==> src/rtl/ctrl_pkg.sv <==
// Shared definitions for the control sequencer: opcodes, step encoding and
// control-word bit positions. Optional feature macro: COND_JUMP_EN.
package ctrl_pkg;

    localparam int OPCODE_W  = 4;
    localparam int NUM_STEPS = 5;
    localparam int CW_W      = 17;

    localparam logic [OPCODE_W-1:0] OP_LDA = 4'h0;
    localparam logic [OPCODE_W-1:0] OP_ADD = 4'h1;
    localparam logic [OPCODE_W-1:0] OP_SUB = 4'h2;
    localparam logic [OPCODE_W-1:0] OP_STA = 4'h4;
    localparam logic [OPCODE_W-1:0] OP_LDI = 4'h5;
    localparam logic [OPCODE_W-1:0] OP_JMP = 4'h6;
    localparam logic [OPCODE_W-1:0] OP_JC  = 4'h7;
    localparam logic [OPCODE_W-1:0] OP_JZ  = 4'h8;
    localparam logic [OPCODE_W-1:0] OP_OUT = 4'hE;
    localparam logic [OPCODE_W-1:0] OP_HLT = 4'hF;

    typedef enum logic [2:0] {
        ST_T0   = 3'd0,
        ST_T1   = 3'd1,
        ST_T2   = 3'd2,
        ST_T3   = 3'd3,
        ST_T4   = 3'd4,
        ST_HALT = 3'd5
    } state_e;

    // Bit 16 is internal only: it asks the step counter to enter HALT.
    localparam int CW_HLT      = 0;
    localparam int CW_PC_OUT   = 1;
    localparam int CW_PC_EN    = 2;
    localparam int CW_JMP      = 3;
    localparam int CW_MAR_IN   = 4;
    localparam int CW_RAM_IN   = 5;
    localparam int CW_RAM_OUT  = 6;
    localparam int CW_IR_IN    = 7;
    localparam int CW_IR_OUT   = 8;
    localparam int CW_A_IN     = 9;
    localparam int CW_A_OUT    = 10;
    localparam int CW_B_IN     = 11;
    localparam int CW_ALU_OUT  = 12;
    localparam int CW_ALU_SUB  = 13;
    localparam int CW_FLAGS_IN = 14;
    localparam int CW_OUT_IN   = 15;
    localparam int CW_HALT_REQ = 16;

    function automatic state_e step_next(input state_e cur);
        state_e nxt;
        case (cur)
            ST_T0:   nxt = ST_T1;
            ST_T1:   nxt = ST_T2;
            ST_T2:   nxt = ST_T3;
            ST_T3:   nxt = ST_T4;
            ST_T4:   nxt = ST_T0;
            default: nxt = ST_T0;
        endcase
        return nxt;
    endfunction

endpackage

==> src/rtl/control_sequencer_tstate_counter.sv <==
// Five-step T-state counter with a sticky HALT state left only by reset.
module tstate_counter
    import ctrl_pkg::*;
(
    input  logic   clk,
    input  logic   reset,
    input  logic   halt_req_i,
    output state_e state_o
);

    state_e state_q;
    state_e state_d;

    // State register
    always_ff @(posedge clk or posedge reset) begin
        if (reset) begin
            state_q <= ST_T0;
        end else begin
            state_q <= state_d;
        end
    end

    // Next-state: advance, wrap 4->0, or latch into HALT
    always_comb begin
        state_d = state_q;
        case (state_q)
            ST_HALT: state_d = ST_HALT;
            ST_T0, ST_T1, ST_T2, ST_T3, ST_T4: begin
                if (halt_req_i) begin
                    state_d = ST_HALT;
                end else begin
                    state_d = step_next(state_q);
                end
            end
            default: state_d = ST_T0;
        endcase
    end

    assign state_o = state_q;

endmodule

==> src/rtl/control_sequencer.sv <==
// Microcoded control unit: steps T0..T4 and decodes the control word.
// Optional feature macro: COND_JUMP_EN (enables JC/JZ; otherwise they are NOPs).
module control_sequencer
    import ctrl_pkg::*;
(
    input  logic                clk,
    input  logic                reset,
    input  logic [OPCODE_W-1:0] opcode,
    input  logic                carry_flag,
    input  logic                zero_flag,
    output logic [2:0]          tstate,
    output logic                hlt,
    output logic                pc_out,
    output logic                pc_en,
    output logic                jmp,
    output logic                mar_in,
    output logic                ram_in,
    output logic                ram_out,
    output logic                ir_in,
    output logic                ir_out,
    output logic                a_in,
    output logic                a_out,
    output logic                b_in,
    output logic                alu_out,
    output logic                alu_sub,
    output logic                flags_in,
    output logic                out_in
);

    state_e          state_s;
    logic [CW_W-1:0] cw_s;

`ifndef COND_JUMP_EN
    logic unused_flags_s;
    assign unused_flags_s = carry_flag ^ zero_flag;
`endif

    tstate_counter u_tstate_counter (
        .clk        (clk),
        .reset      (reset),
        .halt_req_i (cw_s[CW_HALT_REQ]),
        .state_o    (state_s)
    );

    // Output decode: control word from step, opcode and flags
    always_comb begin
        cw_s = {CW_W{1'b0}};
        case (state_s)
            ST_T0: begin
                cw_s[CW_PC_OUT] = 1'b1;
                cw_s[CW_MAR_IN] = 1'b1;
            end
            ST_T1: begin
                cw_s[CW_RAM_OUT] = 1'b1;
                cw_s[CW_IR_IN]   = 1'b1;
                cw_s[CW_PC_EN]   = 1'b1;
            end
            ST_T2: begin
                case (opcode)
                    OP_LDA, OP_ADD, OP_SUB, OP_STA: begin
                        cw_s[CW_IR_OUT] = 1'b1;
                        cw_s[CW_MAR_IN] = 1'b1;
                    end
                    OP_LDI: begin
                        cw_s[CW_IR_OUT] = 1'b1;
                        cw_s[CW_A_IN]   = 1'b1;
                    end
                    OP_JMP: begin
                        cw_s[CW_IR_OUT] = 1'b1;
                        cw_s[CW_JMP]    = 1'b1;
                    end
`ifdef COND_JUMP_EN
                    OP_JC: begin
                        if (carry_flag) begin
                            cw_s[CW_IR_OUT] = 1'b1;
                            cw_s[CW_JMP]    = 1'b1;
                        end else begin
                            cw_s = {CW_W{1'b0}};
                        end
                    end
                    OP_JZ: begin
                        if (zero_flag) begin
                            cw_s[CW_IR_OUT] = 1'b1;
                            cw_s[CW_JMP]    = 1'b1;
                        end else begin
                            cw_s = {CW_W{1'b0}};
                        end
                    end
`endif
                    OP_OUT: begin
                        cw_s[CW_A_OUT]  = 1'b1;
                        cw_s[CW_OUT_IN] = 1'b1;
                    end
                    // The visible word stays zero; only the counter sees the request.
                    OP_HLT:  cw_s[CW_HALT_REQ] = 1'b1;
                    default: cw_s = {CW_W{1'b0}};
                endcase
            end
            ST_T3: begin
                case (opcode)
                    OP_LDA: begin
                        cw_s[CW_RAM_OUT] = 1'b1;
                        cw_s[CW_A_IN]    = 1'b1;
                    end
                    OP_ADD, OP_SUB: begin
                        cw_s[CW_RAM_OUT] = 1'b1;
                        cw_s[CW_B_IN]    = 1'b1;
                    end
                    OP_STA: begin
                        cw_s[CW_A_OUT]  = 1'b1;
                        cw_s[CW_RAM_IN] = 1'b1;
                    end
                    default: cw_s = {CW_W{1'b0}};
                endcase
            end
            ST_T4: begin
                case (opcode)
                    OP_ADD, OP_SUB: begin
                        cw_s[CW_ALU_OUT]  = 1'b1;
                        cw_s[CW_A_IN]     = 1'b1;
                        cw_s[CW_FLAGS_IN] = 1'b1;
                        cw_s[CW_ALU_SUB]  = (opcode == OP_SUB);
                    end
                    default: cw_s = {CW_W{1'b0}};
                endcase
            end
            ST_HALT: cw_s[CW_HLT] = 1'b1;
            default: cw_s = {CW_W{1'b0}};
        endcase
    end

    assign tstate   = state_s;
    assign hlt      = cw_s[CW_HLT];
    assign pc_out   = cw_s[CW_PC_OUT];
    assign pc_en    = cw_s[CW_PC_EN];
    assign jmp      = cw_s[CW_JMP];
    assign mar_in   = cw_s[CW_MAR_IN];
    assign ram_in   = cw_s[CW_RAM_IN];
    assign ram_out  = cw_s[CW_RAM_OUT];
    assign ir_in    = cw_s[CW_IR_IN];
    assign ir_out   = cw_s[CW_IR_OUT];
    assign a_in     = cw_s[CW_A_IN];
    assign a_out    = cw_s[CW_A_OUT];
    assign b_in     = cw_s[CW_B_IN];
    assign alu_out  = cw_s[CW_ALU_OUT];
    assign alu_sub  = cw_s[CW_ALU_SUB];
    assign flags_in = cw_s[CW_FLAGS_IN];
    assign out_in   = cw_s[CW_OUT_IN];

endmodule

==> config.mk <==
export PLATFORM = ihp-sg13g2
export DESIGN_NAME = control_sequencer
export DESIGN_NICKNAME = d
export VERILOG_FILES = /design/src/rtl/ctrl_pkg.sv /design/src/rtl/control_sequencer_tstate_counter.sv /design/src/rtl/control_sequencer.sv
export SDC_FILE = /design/constraint.sdc
export NUM_CORES = 1
export LEC_CHECK = 0
export BUFFER_PORTS_ARGS = -buffer_cell sg13g2_buf_2
export CAP_MARGIN = 10
export CORE_AREA = 18 18 81 84
export CTS_CLUSTER_SIZE = 8
export DETAILED_ROUTE_END_ITERATION = 7
export DIE_AREA = 0 0 99 102
export PLACE_DENSITY = 0.39
export SLEW_MARGIN = 5
export SYNTH_ARGS = -nofsm -noshare
export SYNTH_HDL_FRONTEND = slang
export SYNTH_HIERARCHICAL = 1
export SYNTH_SLANG_ARGS = --single-unit
export TNS_END_PERCENT = 1
==> constraint.sdc <==
create_clock -name clk -period 2 [get_ports clk]
set_input_delay 0.2 -clock clk [delete_from_list [all_inputs] [get_ports clk]]
set_output_delay 0.2 -clock clk [all_outputs]
set_load 0.02 [all_outputs]
==> results by group, run 1 <==
Layout
  – Most frequent cells in the layout: buf_2 (27), nor2_1 (9), inv_1 (7), nor2b_1 (6), buf_1 (6)
  – Final net count: 102
  – Fin util: between 20% and 30%
  – Area growth, synth to finish: 23.6%
  – Most common cell after layout, fill and taps aside: buf_2
  – Max reg flops: 3
  – Layout cell share with drive strength beyond 1: 31.2%
  – Antenna cells: 0

Die
  – Tap cells: 0
  – Die area: 10,100 um2
  – IO Pins: 27
  – Row Count: 17
  – Die X: just under 100 um
  – Starting Density: between 10% and 20%
  – Core region area: about 4000 um2
  – Chip height: 102 um

Setup path
  – Worst Path Max Fanout: 7
  – Req. time, crit path: approximately 1.8 ns
  – Data arrival, critical path: 1.09 ns
  – Endpoint class of the critical path: output port
  – WS Path Type: reg2out
  – CP Launch Type: register
  – R2R cell count: 6

Placed design
  – GPL Wtd Cong: 0.499
  – Place WS: approximately 0.85 ns
  – Dpl hpwl: approximately 1.7 mm
  – # port buffers: 24

STA
  – Slew Limit Fails: 0
  – Pins over their fanout limit: 0
  – Worst Skew: around 0.0020 ns
  – Fmax: just under 800 MHz
  – Slew HR: about 94%
  – Final Hold Fails: 0
  – TNS Setup: 0 ns
  – Min Hold Slack: 0.309 ns
  – Crit path time final: 1.29 ns
  – Final setup margin: about 0.7 ns
  – Worst-margin pin slew: 0.152 ns
  – Setup violators final: 0
  – RSZ-0062 raised after global routing: false
  – Final period utilization: approximately 64%

Synth
  – Avg Cell Area, Syn: between 10 and 15 um2
  – Post-Syn Area: around 760 um2
  – Leading post-synthesis cells by cell area: dfrbpq_1 (19%), buf_16 (12%), nor2_1 (8.6%)
  – Sequential-to-total area share from yosys stat: a little under 20%
  – Synth cell types: 20
  – Synth Net Count: a little over 70
  – Yosys top cell area share: between 10% and 20%
  – YS warnings: 4
  – Synth Register Bits: 3
  – Post-Syn Instances: 64
  – Area leader, netlist: dfrbpq_1

Route
  – Remaining DRCs: 0
  – Metal4 Routed Length: ~9 um
  – DR WL/cell: around 22 um
  – TritonRoute pass-1 iters: 4
  – Metal2 WL: 1.13 mm
  – Metal3 wire length: ~890 um
  – Via count: around 480
  – Post-Route WL: 2.03 mm
  – Vias per cell: 5.14
  – Initial DRC count: 35
  – Post-route ant nets: 0

Clock tree
  – CTS tree: built
  – # hold bufs at CTS: 0
  – Clk slew on worst S/H paths: about 0.03 ns
  – Num CTS Buffers: 3
  – Post-CTS sizing: 0
  – Clock Tree Buf Depth: 2
  – Clock net sink count: 3
  – H-tree levels: 1
  – Worst-skew pair later-pin latency: 0.13 ns
  – CTS root buf: buf_2
  – Setup bufs post-CTS: 0

Min path
  – Min-delay worst type: in2async

Global route
  – Gr usage total: 3.02%
  – Gr ovfl total: 0
  – Initial antenna violation count: 0
  – Vias in the first global route: 519
  – Largest net degree at the start of global routing: 9
  – First-pass GRT wire length: roughly 3.3 mm

Power and ir drop
  – Pwr Density: 152 nW/um2
  – LEAKAGE: 189 nW
  – Worst IR Drop VDD: roughly 1.7 mV
  – Power Total: 143 uW

Run
  – MaxCap Viol Count: 0

Outcome
  – Status: finished clean
[final timing paths]
| check | start | to | slack (ns) |
|---|---|---|---|
| worst max-delay path | u_tstate_counter/state_o[1] | mar_in | 0.71 |
| worst min-delay path | reset | u_tstate_counter/state_o[1] | 0.31 |
| worst max register to register | u_tstate_counter/state_o[1] | u_tstate_counter/state_o[0] | 0.86 |
| worst min register to register | u_tstate_counter/state_o[1] | u_tstate_counter/state_o[2] | 0.37 |
| max in group asynchronous | reset | u_tstate_counter/state_o[2] | 1.67 |
| min in group clk | u_tstate_counter/state_o[1] | u_tstate_counter/state_o[2] | 0.37 |
[metrics by stage]
stage,instances,cell area [um2]
2_1_floorplan,64,760
3_5_place_dp,89,907
4_1_cts,93,940
5_1_grt,93,940
3_3_place_gp,89,907
6_report,93,940
[cell families after synthesis]
kind of cell	share of synthesized area (%)
xor gates and xnor gates	5.73
AOI/OAI and AO/OA	10.0
and+or+nand+nor	45.6
buffers and inverters	19.3
DFF	19.3
[cells in the mapped netlist]
master and number:
nand3_1 5, and2_1 3, nor2_1 9, xor2_1 2, a22oi_1 2, buf_16 2, xnor2_1 1, dfrbpq_1 3
nand2_1 3, nor2_2 2, a21oi_1 3, nor2b_1 6, nor4_1 1, nor3_1 2, buf_1 2, nand2b_1 3
inv_1 6, o21ai_1 3, buf_2 1, nand4_1 5
[critical path, cell delays in order (launching register included)]
cell      delay (ns)
dfrbpq_1        0.24
buf_1           0.19
buf_1           0.16
nand3_1         0.12
o21ai_1         0.12
buf_2           0.12
[report_power, final]
group	switching, mW	total (mW)	internal (mW)
sequential	0	0.0753	0.0753
combinational	0.0100	0.0177	0.00766
clock	0.0188	0.0497	0.0307
total	0.0289	0.143	0.114
[per-layer routing]
layer   part of all wire, %  vias up  track usage, %
Metal2                   56      202            7.48
Metal5                    0        -               0
Metal3                   44        4            4.87
Metal1                    -      272               -
Metal4                 0.44        0               0
[area by class of cell]
type	count	area, um2
Clock inverter	1	5.44
Timing Repair Buffer	30	261
Sequential cell	3	147
Multi-Input combinational cell	50	466
Fill cell	318	3070
Inverter	6	32.7
Clock buffer	3	27.2
Note: power is estimated with default switching activity, not from simulation.
==> run 2, diff against run 1 <==
Clock period 2 ns to 1.2 ns, I/O delays scaled along.
==> run 2 against run 1 <==
  * Sequential power grew 67%
  * Clock skew shrank 0.0013 ns
  * Sequential cell count is the same
  * Highest routed layer unchanged
  * Sequential share of layout area shrank 0.12 points
  * Cell count grew 1.1%
  * Largest power group unchanged
  * Global-route usage is essentially flat
  * Design area grew 0.77%
  * Routed wire length is essentially flat
  * Register-to-register slack lost 0.57 ns
  * Combinational power grew 66%
  * Utilization grew 0.18 points
==> results by group, run 2 (synthesis gave the netlist of run 1 again) <==
Power and ir drop
  – LEAKAGE: 189 nW (-0.15%)
  – Worst IR Drop VDD: 1.95 mV (+15%)
  – Net Switching: 47.6 uW (+65%)
  – Switching Fraction: 20.1% (-0.18 points)
  – Clock power share: 34.7% (about the same)
  – Sequential share of power: 52.9% (about the same)
  – Int Power: 190 uW (+67%)
  – Pwr Density: 251 nW/um2 (+65%)
  – Power Total: 237 uW (+66%)
  – Comb pwr share: 12.4% (about the same)

Outcome
  – Status: finished clean

Global route
  – First-pass GRT wire length: 3.29 mm (-0.21%)
  – Gr usage total: 2.98% (-0.042 points)
  – Initial antenna violation count: 0 (unchanged)
  – Vias in the first global route: 532 (+2.5%)
  – Largest net degree at the start of global routing: 9 (unchanged)
  – Gr ovfl total: 0 (unchanged)

Placed design
  – GPL Wtd Cong: 0.490 (-1.7%)
  – Placed Area: 914 um2 (+0.80%)
  – Place WS: 0.281 ns (-0.573 ns)
  – Dpl hpwl: 1.71 mm (+1.7%)
  – # port buffers: 24 (unchanged)

Layout
  – Layout Cell Area excl Fill: 947 um2 (+0.77%)
  – Area growth, synth to finish: 24.6%
  – Most common cell after layout, fill and taps aside: buf_2
  – Max reg flops: 3 (unchanged)
  – Antenna cells: 0 (unchanged)
  – Fin util: 23.6% (+0.18 points)
  – Layout cell share with drive strength beyond 1: 30.9% (-0.33 points)
  – Final net count: 103 (+0.98%)
  – Most frequent cells in the layout: buf_2 (27), nor2_1 (9), inv_1 (7), buf_1 (7), nor2b_1 (6)

Clock tree
  – Clock net sink count: 3 (unchanged)
  – # hold bufs at CTS: 0 (unchanged)
  – Num CTS Buffers: 3 (unchanged)
  – Post-CTS sizing: 0 (unchanged)
  – CTS root buf: buf_2
  – Worst-skew pair later-pin latency: 0.13 ns (about the same)
  – Clk slew on worst S/H paths: 0.03 ns (about the same)
  – Setup bufs post-CTS: 0 (unchanged)
  – H-tree levels: 1 (unchanged)
  – CTS tree: built
  – Clock Tree Buf Depth: 2 (unchanged)

Die
  – Row Count: 17 (unchanged)
  – IO Pins: 27 (unchanged)
  – Starting Density: 19.0% (unchanged)
  – Tap cells: 0 (unchanged)
  – Core region area: 4010 um2 (unchanged)
  – Die area: 10,100 um2 (unchanged)
  – Die X: 99 um (unchanged)
  – Chip height: 102 um (unchanged)

STA
  – Final period utilization: a little under nine tenths
  – RSZ-0062 raised after global routing: false
  – Final Hold Fails: 0 (unchanged)
  – Crit path time final: approximately 1.0 ns
  – Fmax: slightly below 1000 MHz
  – Worst Skew: 0.000757 ns (-0.00125 ns)
  – Final setup margin: 0.166 ns (-0.547 ns)
  – Pins over their fanout limit: 0 (unchanged)
  – Slew Limit Fails: 0 (unchanged)
  – Slew HR: 93.3% (-0.62 points)
  – Setup violators final: 0 (unchanged)
  – TNS Setup: 0 ns (unchanged)
  – Worst-margin pin slew: 0.168 ns (+0.0156 ns)

Route
  – Post-Route WL: 2.03 mm (about the same)
  – Via count: 476 (-0.42%)
  – Highest metal used: Metal4
  – Post-route ant nets: 0 (unchanged)
  – Metal2 WL: 1.18 mm (+4.2%)
  – Vias per cell: 5.06 (-1.5%)
  – DR WL/cell: 21.6 um (-1.2%)
  – Metal4 Routed Length: 4 um (-56%)
  – Initial DRC count: 12 (-66%)
  – TritonRoute pass-1 iters: 3 (-1)
  – Remaining DRCs: 0 (unchanged)
  – Metal3 wire length: 842 um (-5.0%)

Setup path
  – CP Launch Type: register
  – WS Path Type: reg2out
  – Endpoint class of the critical path: output port
  – Worst Path Max Fanout: 8 (+1)
  – Req. time, crit path: 1.08 ns (-0.72 ns)
  – Data arrival, critical path: 0.91 ns (-0.18 ns)

Min path
  – Min-delay worst type: in2async

Run
  – MaxCap Viol Count: 0 (unchanged)
==> run 2: cell types whose count changed in the layout (fill, tap and decap cells not counted), sizes merged <==
cell	change
buf	+1
==> run 2: final cells by class <==
cell class | count | area [um2]
flip-flops and latches | 3 | 147
clock inverters | 1 | 5.44
clock buffers | 3 | 27.2
multi-input cells | 50 | 466
fillers | 322 | 3060
repair buffers | 31 | 269
inverters | 6 | 32.7
==> run 2: per-layer routing <==
| layer | track usage [%] | up-vias |
|---|---|---|
| Metal5 | 0 | - |
| Metal4 | 0 | 0 |
| Metal3 | 4.65 | 2 |
| Metal2 | 7.57 | 200 |
| Metal1 | - | 274 |
==> run 2: power groups by stage <==
stage	combinational [mW]	sequential (mW)	clock (mW)
6_report	0.0294	0.126	0.0823
5_1_grt	0.0334	0.125	0.0927
4_1_cts	0.0297	0.126	0.0856
3_5_place_dp	0.0295	0.127	0
3_3_place_gp	0.0298	0.127	0
2_1_floorplan	0.0295	0.127	0
==> run 2: worst paths after layout <==
| check | cells after the start | slack [ns] | start | endpoint |
|---|---|---|---|---|
| setup / recovery | 4 | 0.17 | u_tstate_counter/state_o[0] | b_in |
| hold / removal | 2 | 0.23 | reset | u_tstate_counter/state_o[0] |
| setup reg to reg | 5 | 0.29 | u_tstate_counter/state_o[0] | u_tstate_counter/state_o[0] |
| hold reg to reg | 2 | 0.46 | u_tstate_counter/state_o[2] | u_tstate_counter/state_o[0] |
| max in group asynchronous | 2 | 0.95 | reset | u_tstate_counter/state_o[1] |
| min in group clk | 5 | 0.34 | opcode[1] | u_tstate_counter/state_o[2] |
==> run 2: critical path, cell delays in order (launching register included) <==
cell,delay (ns)
dfrbpq_1,0.23
buf_1,0.20
nand2b_1,0.13
nor3_1,0.10
buf_2,0.12
==> run 2: per-stage QoR <==
stage,hold WS [ns],std cells
final,0.225,94
after global routing,0.233,94
after CTS,0.224,94
after detailed placement,0.366,90
after global placement,0.362,90
after floorplan,0.290,64
==> run 3, diff against run 2 <==
Settings changed: CAP_MARGIN 10 to 15, MAX_ROUTING_LAYER set to Metal4.
==> run 3 against run 2 <==
  * Sequential power barely moved
  * Critical path type unchanged
  * Cell count did not move
  * Clock skew did not move
  * Non-clock buffer count did not move
  * Worst hold slack did not move
  * Largest cell class unchanged
==> results by group, run 3 (synthesis gave the netlist of run 1 again) <==
Route
  – DR WL/cell: 21.7 um (+0.44%)
  – Vias per cell: 5.12 (+1.1%)
  – TritonRoute pass-1 iters: 3 (unchanged)
  – Metal2 WL: 1.19 mm (+0.68%)
  – Metal4 Routed Length: 4 um (unchanged)
  – Via count: 481 (+1.1%)
  – Initial DRC count: 13 (+1)
  – Post-route ant nets: 0 (unchanged)
  – Remaining DRCs: 0 (unchanged)
  – Metal3 wire length: 844 um (+0.24%)
  – Post-Route WL: 2.04 mm (+0.44%)

Setup path
  – CP Launch Type: register
  – Crit-path cells: buf_1 -> nand2b_1 -> nor3_1 -> buf_2
  – CP max-delay cell: dfrbpq_1
  – Setup crit start: u_tstate_counter/state_o[0]
  – Reg2reg setup slack: 0.29 ns (about the same)
  – Worst Path Max Fanout: 8 (unchanged)
  – R2r startpoint: u_tstate_counter/state_o[0]
  – Worst path max stage delay: 0.23 ns (about the same)
  – WS Path Type: reg2out
  – Req. time, crit path: 1.08 ns (about the same)
  – Data arrival, critical path: 0.92 ns (about the same)
  – Endpoint class of the critical path: output port

Power and ir drop
  – LEAKAGE: 189 nW (unchanged)
  – Sequential share of power: 52.9% (about the same)
  – Switching Fraction: 20.1% (+0.036 points)
  – Net Switching: 47.7 uW (+0.22%)
  – Clock power share: 34.7% (about the same)
  – Comb pwr share: 12.4% (about the same)
  – Pwr Density: 251 nW/um2 (about the same)
  – Worst IR Drop VDD: 1.95 mV (about the same)
  – Power Total: 237 uW (about the same)
  – Int Power: 190 uW (unchanged)

Die
  – Die area: 10,100 um2 (unchanged)
  – Chip height: 102 um (unchanged)
  – Row Count: 17 (unchanged)
  – IO Pins: 27 (unchanged)
  – Core region area: 4010 um2 (unchanged)
  – Die X: 99 um (unchanged)
  – Tap cells: 0 (unchanged)
  – Starting Density: 19.0% (unchanged)

Clock tree
  – Clk slew on worst S/H paths: 0.03 ns (about the same)
  – Post-CTS sizing: 0 (unchanged)
  – CTS root buf: buf_2
  – CTS tree: built
  – H-tree levels: 1 (unchanged)
  – Num CTS Buffers: 3 (unchanged)
  – Setup bufs post-CTS: 0 (unchanged)
  – Clock Tree Buf Depth: 2 (unchanged)
  – # hold bufs at CTS: 0 (unchanged)
  – Worst-skew pair later-pin latency: 0.13 ns (about the same)
  – Clock net sink count: 3 (unchanged)

STA
  – Crit path time final: 1.04 ns (+0.00144 ns)
  – Slew Limit Fails: 0 (unchanged)
  – TNS Setup: 0 ns (unchanged)
  – Fmax: 965 MHz (-0.14%)
  – Final Hold Fails: 0 (unchanged)
  – Worst-margin pin slew: 0.169 ns (+0.00115 ns)
  – Final period utilization: 86.3% (+0.12 points)
  – Setup violators final: 0 (unchanged)
  – RSZ-0062 raised after global routing: false
  – Final setup margin: 0.164 ns (-0.00144 ns)
  – Slew HR: 93.3% (about the same)
  – Worst Skew: 0.000757 ns (unchanged)
  – Pins over their fanout limit: 0 (unchanged)

Min path
  – Min-delay worst type: in2async

Outcome
  – Status: finished clean

Layout
  – Most frequent cells in the layout: buf_2 (27), nor2_1 (9), inv_1 (7), buf_1 (7), nor2b_1 (6)
  – Area growth, synth to finish: 24.6% (unchanged)
  – Multi-input gate area: 466 um2 (unchanged)
  – Fin util: 23.6% (unchanged)
  – Layout cell share with drive strength beyond 1: 30.9% (unchanged)
  – Antenna cells: 0 (unchanged)
  – Storage element area: 147 um2 (unchanged)
  – Max reg flops: 3 (unchanged)
  – Final net count: 103 (unchanged)
  – FILL cells: 322 (unchanged)
  – Most common cell after layout, fill and taps aside: buf_2

Placed design
  – # port buffers: 24 (unchanged)
  – Place WS: 0.281 ns (unchanged)
  – Dpl hpwl: 1.71 mm (unchanged)
  – GPL Wtd Cong: 0.607 (+24%)

Global route
  – Largest net degree at the start of global routing: 9 (unchanged)
  – Vias in the first global route: 539 (+1.3%)
  – Initial antenna violation count: 0 (unchanged)
  – First-pass GRT wire length: 3.29 mm (unchanged)
  – Gr ovfl total: 0 (unchanged)
  – Gr usage total: 4.10% (+1.1 points)

Run
  – MaxCap Viol Count: 0 (unchanged)
## run 3: cell counts in the layout (fill, tap and decap cells not counted)
No cell type changed its count.
## run 3: cell type report
| cell class | count | area share (%) |
|---|---|---|
| Clock buffer | 3 | 2.87 |
| Clock inverter | 1 | 0.575 |
| Inverter | 6 | 3.45 |
| Multi-Input combinational cell | 50 | 49.2 |
| Sequential cell | 3 | 15.5 |
| Timing Repair Buffer | 31 | 28.4 |
## run 3: worst paths after layout
path / end / depth (start not counted)
min in group clk: u_tstate_counter/state_o[2] / 5
max: b_in / 4
max in group asynchronous: u_tstate_counter/state_o[1] / 2
min: u_tstate_counter/state_o[0] / 2
min reg2reg: u_tstate_counter/state_o[0] / 2
max reg2reg: u_tstate_counter/state_o[0] / 5
## run 3: critical path, delay by kind of cell, from the launching register on
| family | cells | cell delay (ns) |
|---|---|---|
| DFF | 1 | 0.23 |
| and+or+nand+nor | 2 | 0.23 |
| buffers and inverters | 2 | 0.32 |
## run 3: routing by layer
layer,share of wire [%],GRT usage [%]
Metal3,41,4.65
Metal5,0,-
Metal4,0.20,0
Metal2,58,7.52
## run 3: stage by stage
step,instances,instance area [um2],hold slack (ns)
detailed placement,90,914,0.366
global placement,90,914,0.362
CTS,94,947,0.224
finish,94,947,0.225
global route,94,947,0.233
floorplan,64,760,0.290
## run 3: power groups by stage
stage	clock (mW)	combinational [mW]	sequential, mW
after detailed placement	0	0.0295	0.127
final	0.0823	0.0295	0.126
after floorplan	0	0.0295	0.127
after global placement	0	0.0298	0.127
after CTS	0.0856	0.0297	0.126
after global routing	0.0927	0.0334	0.125
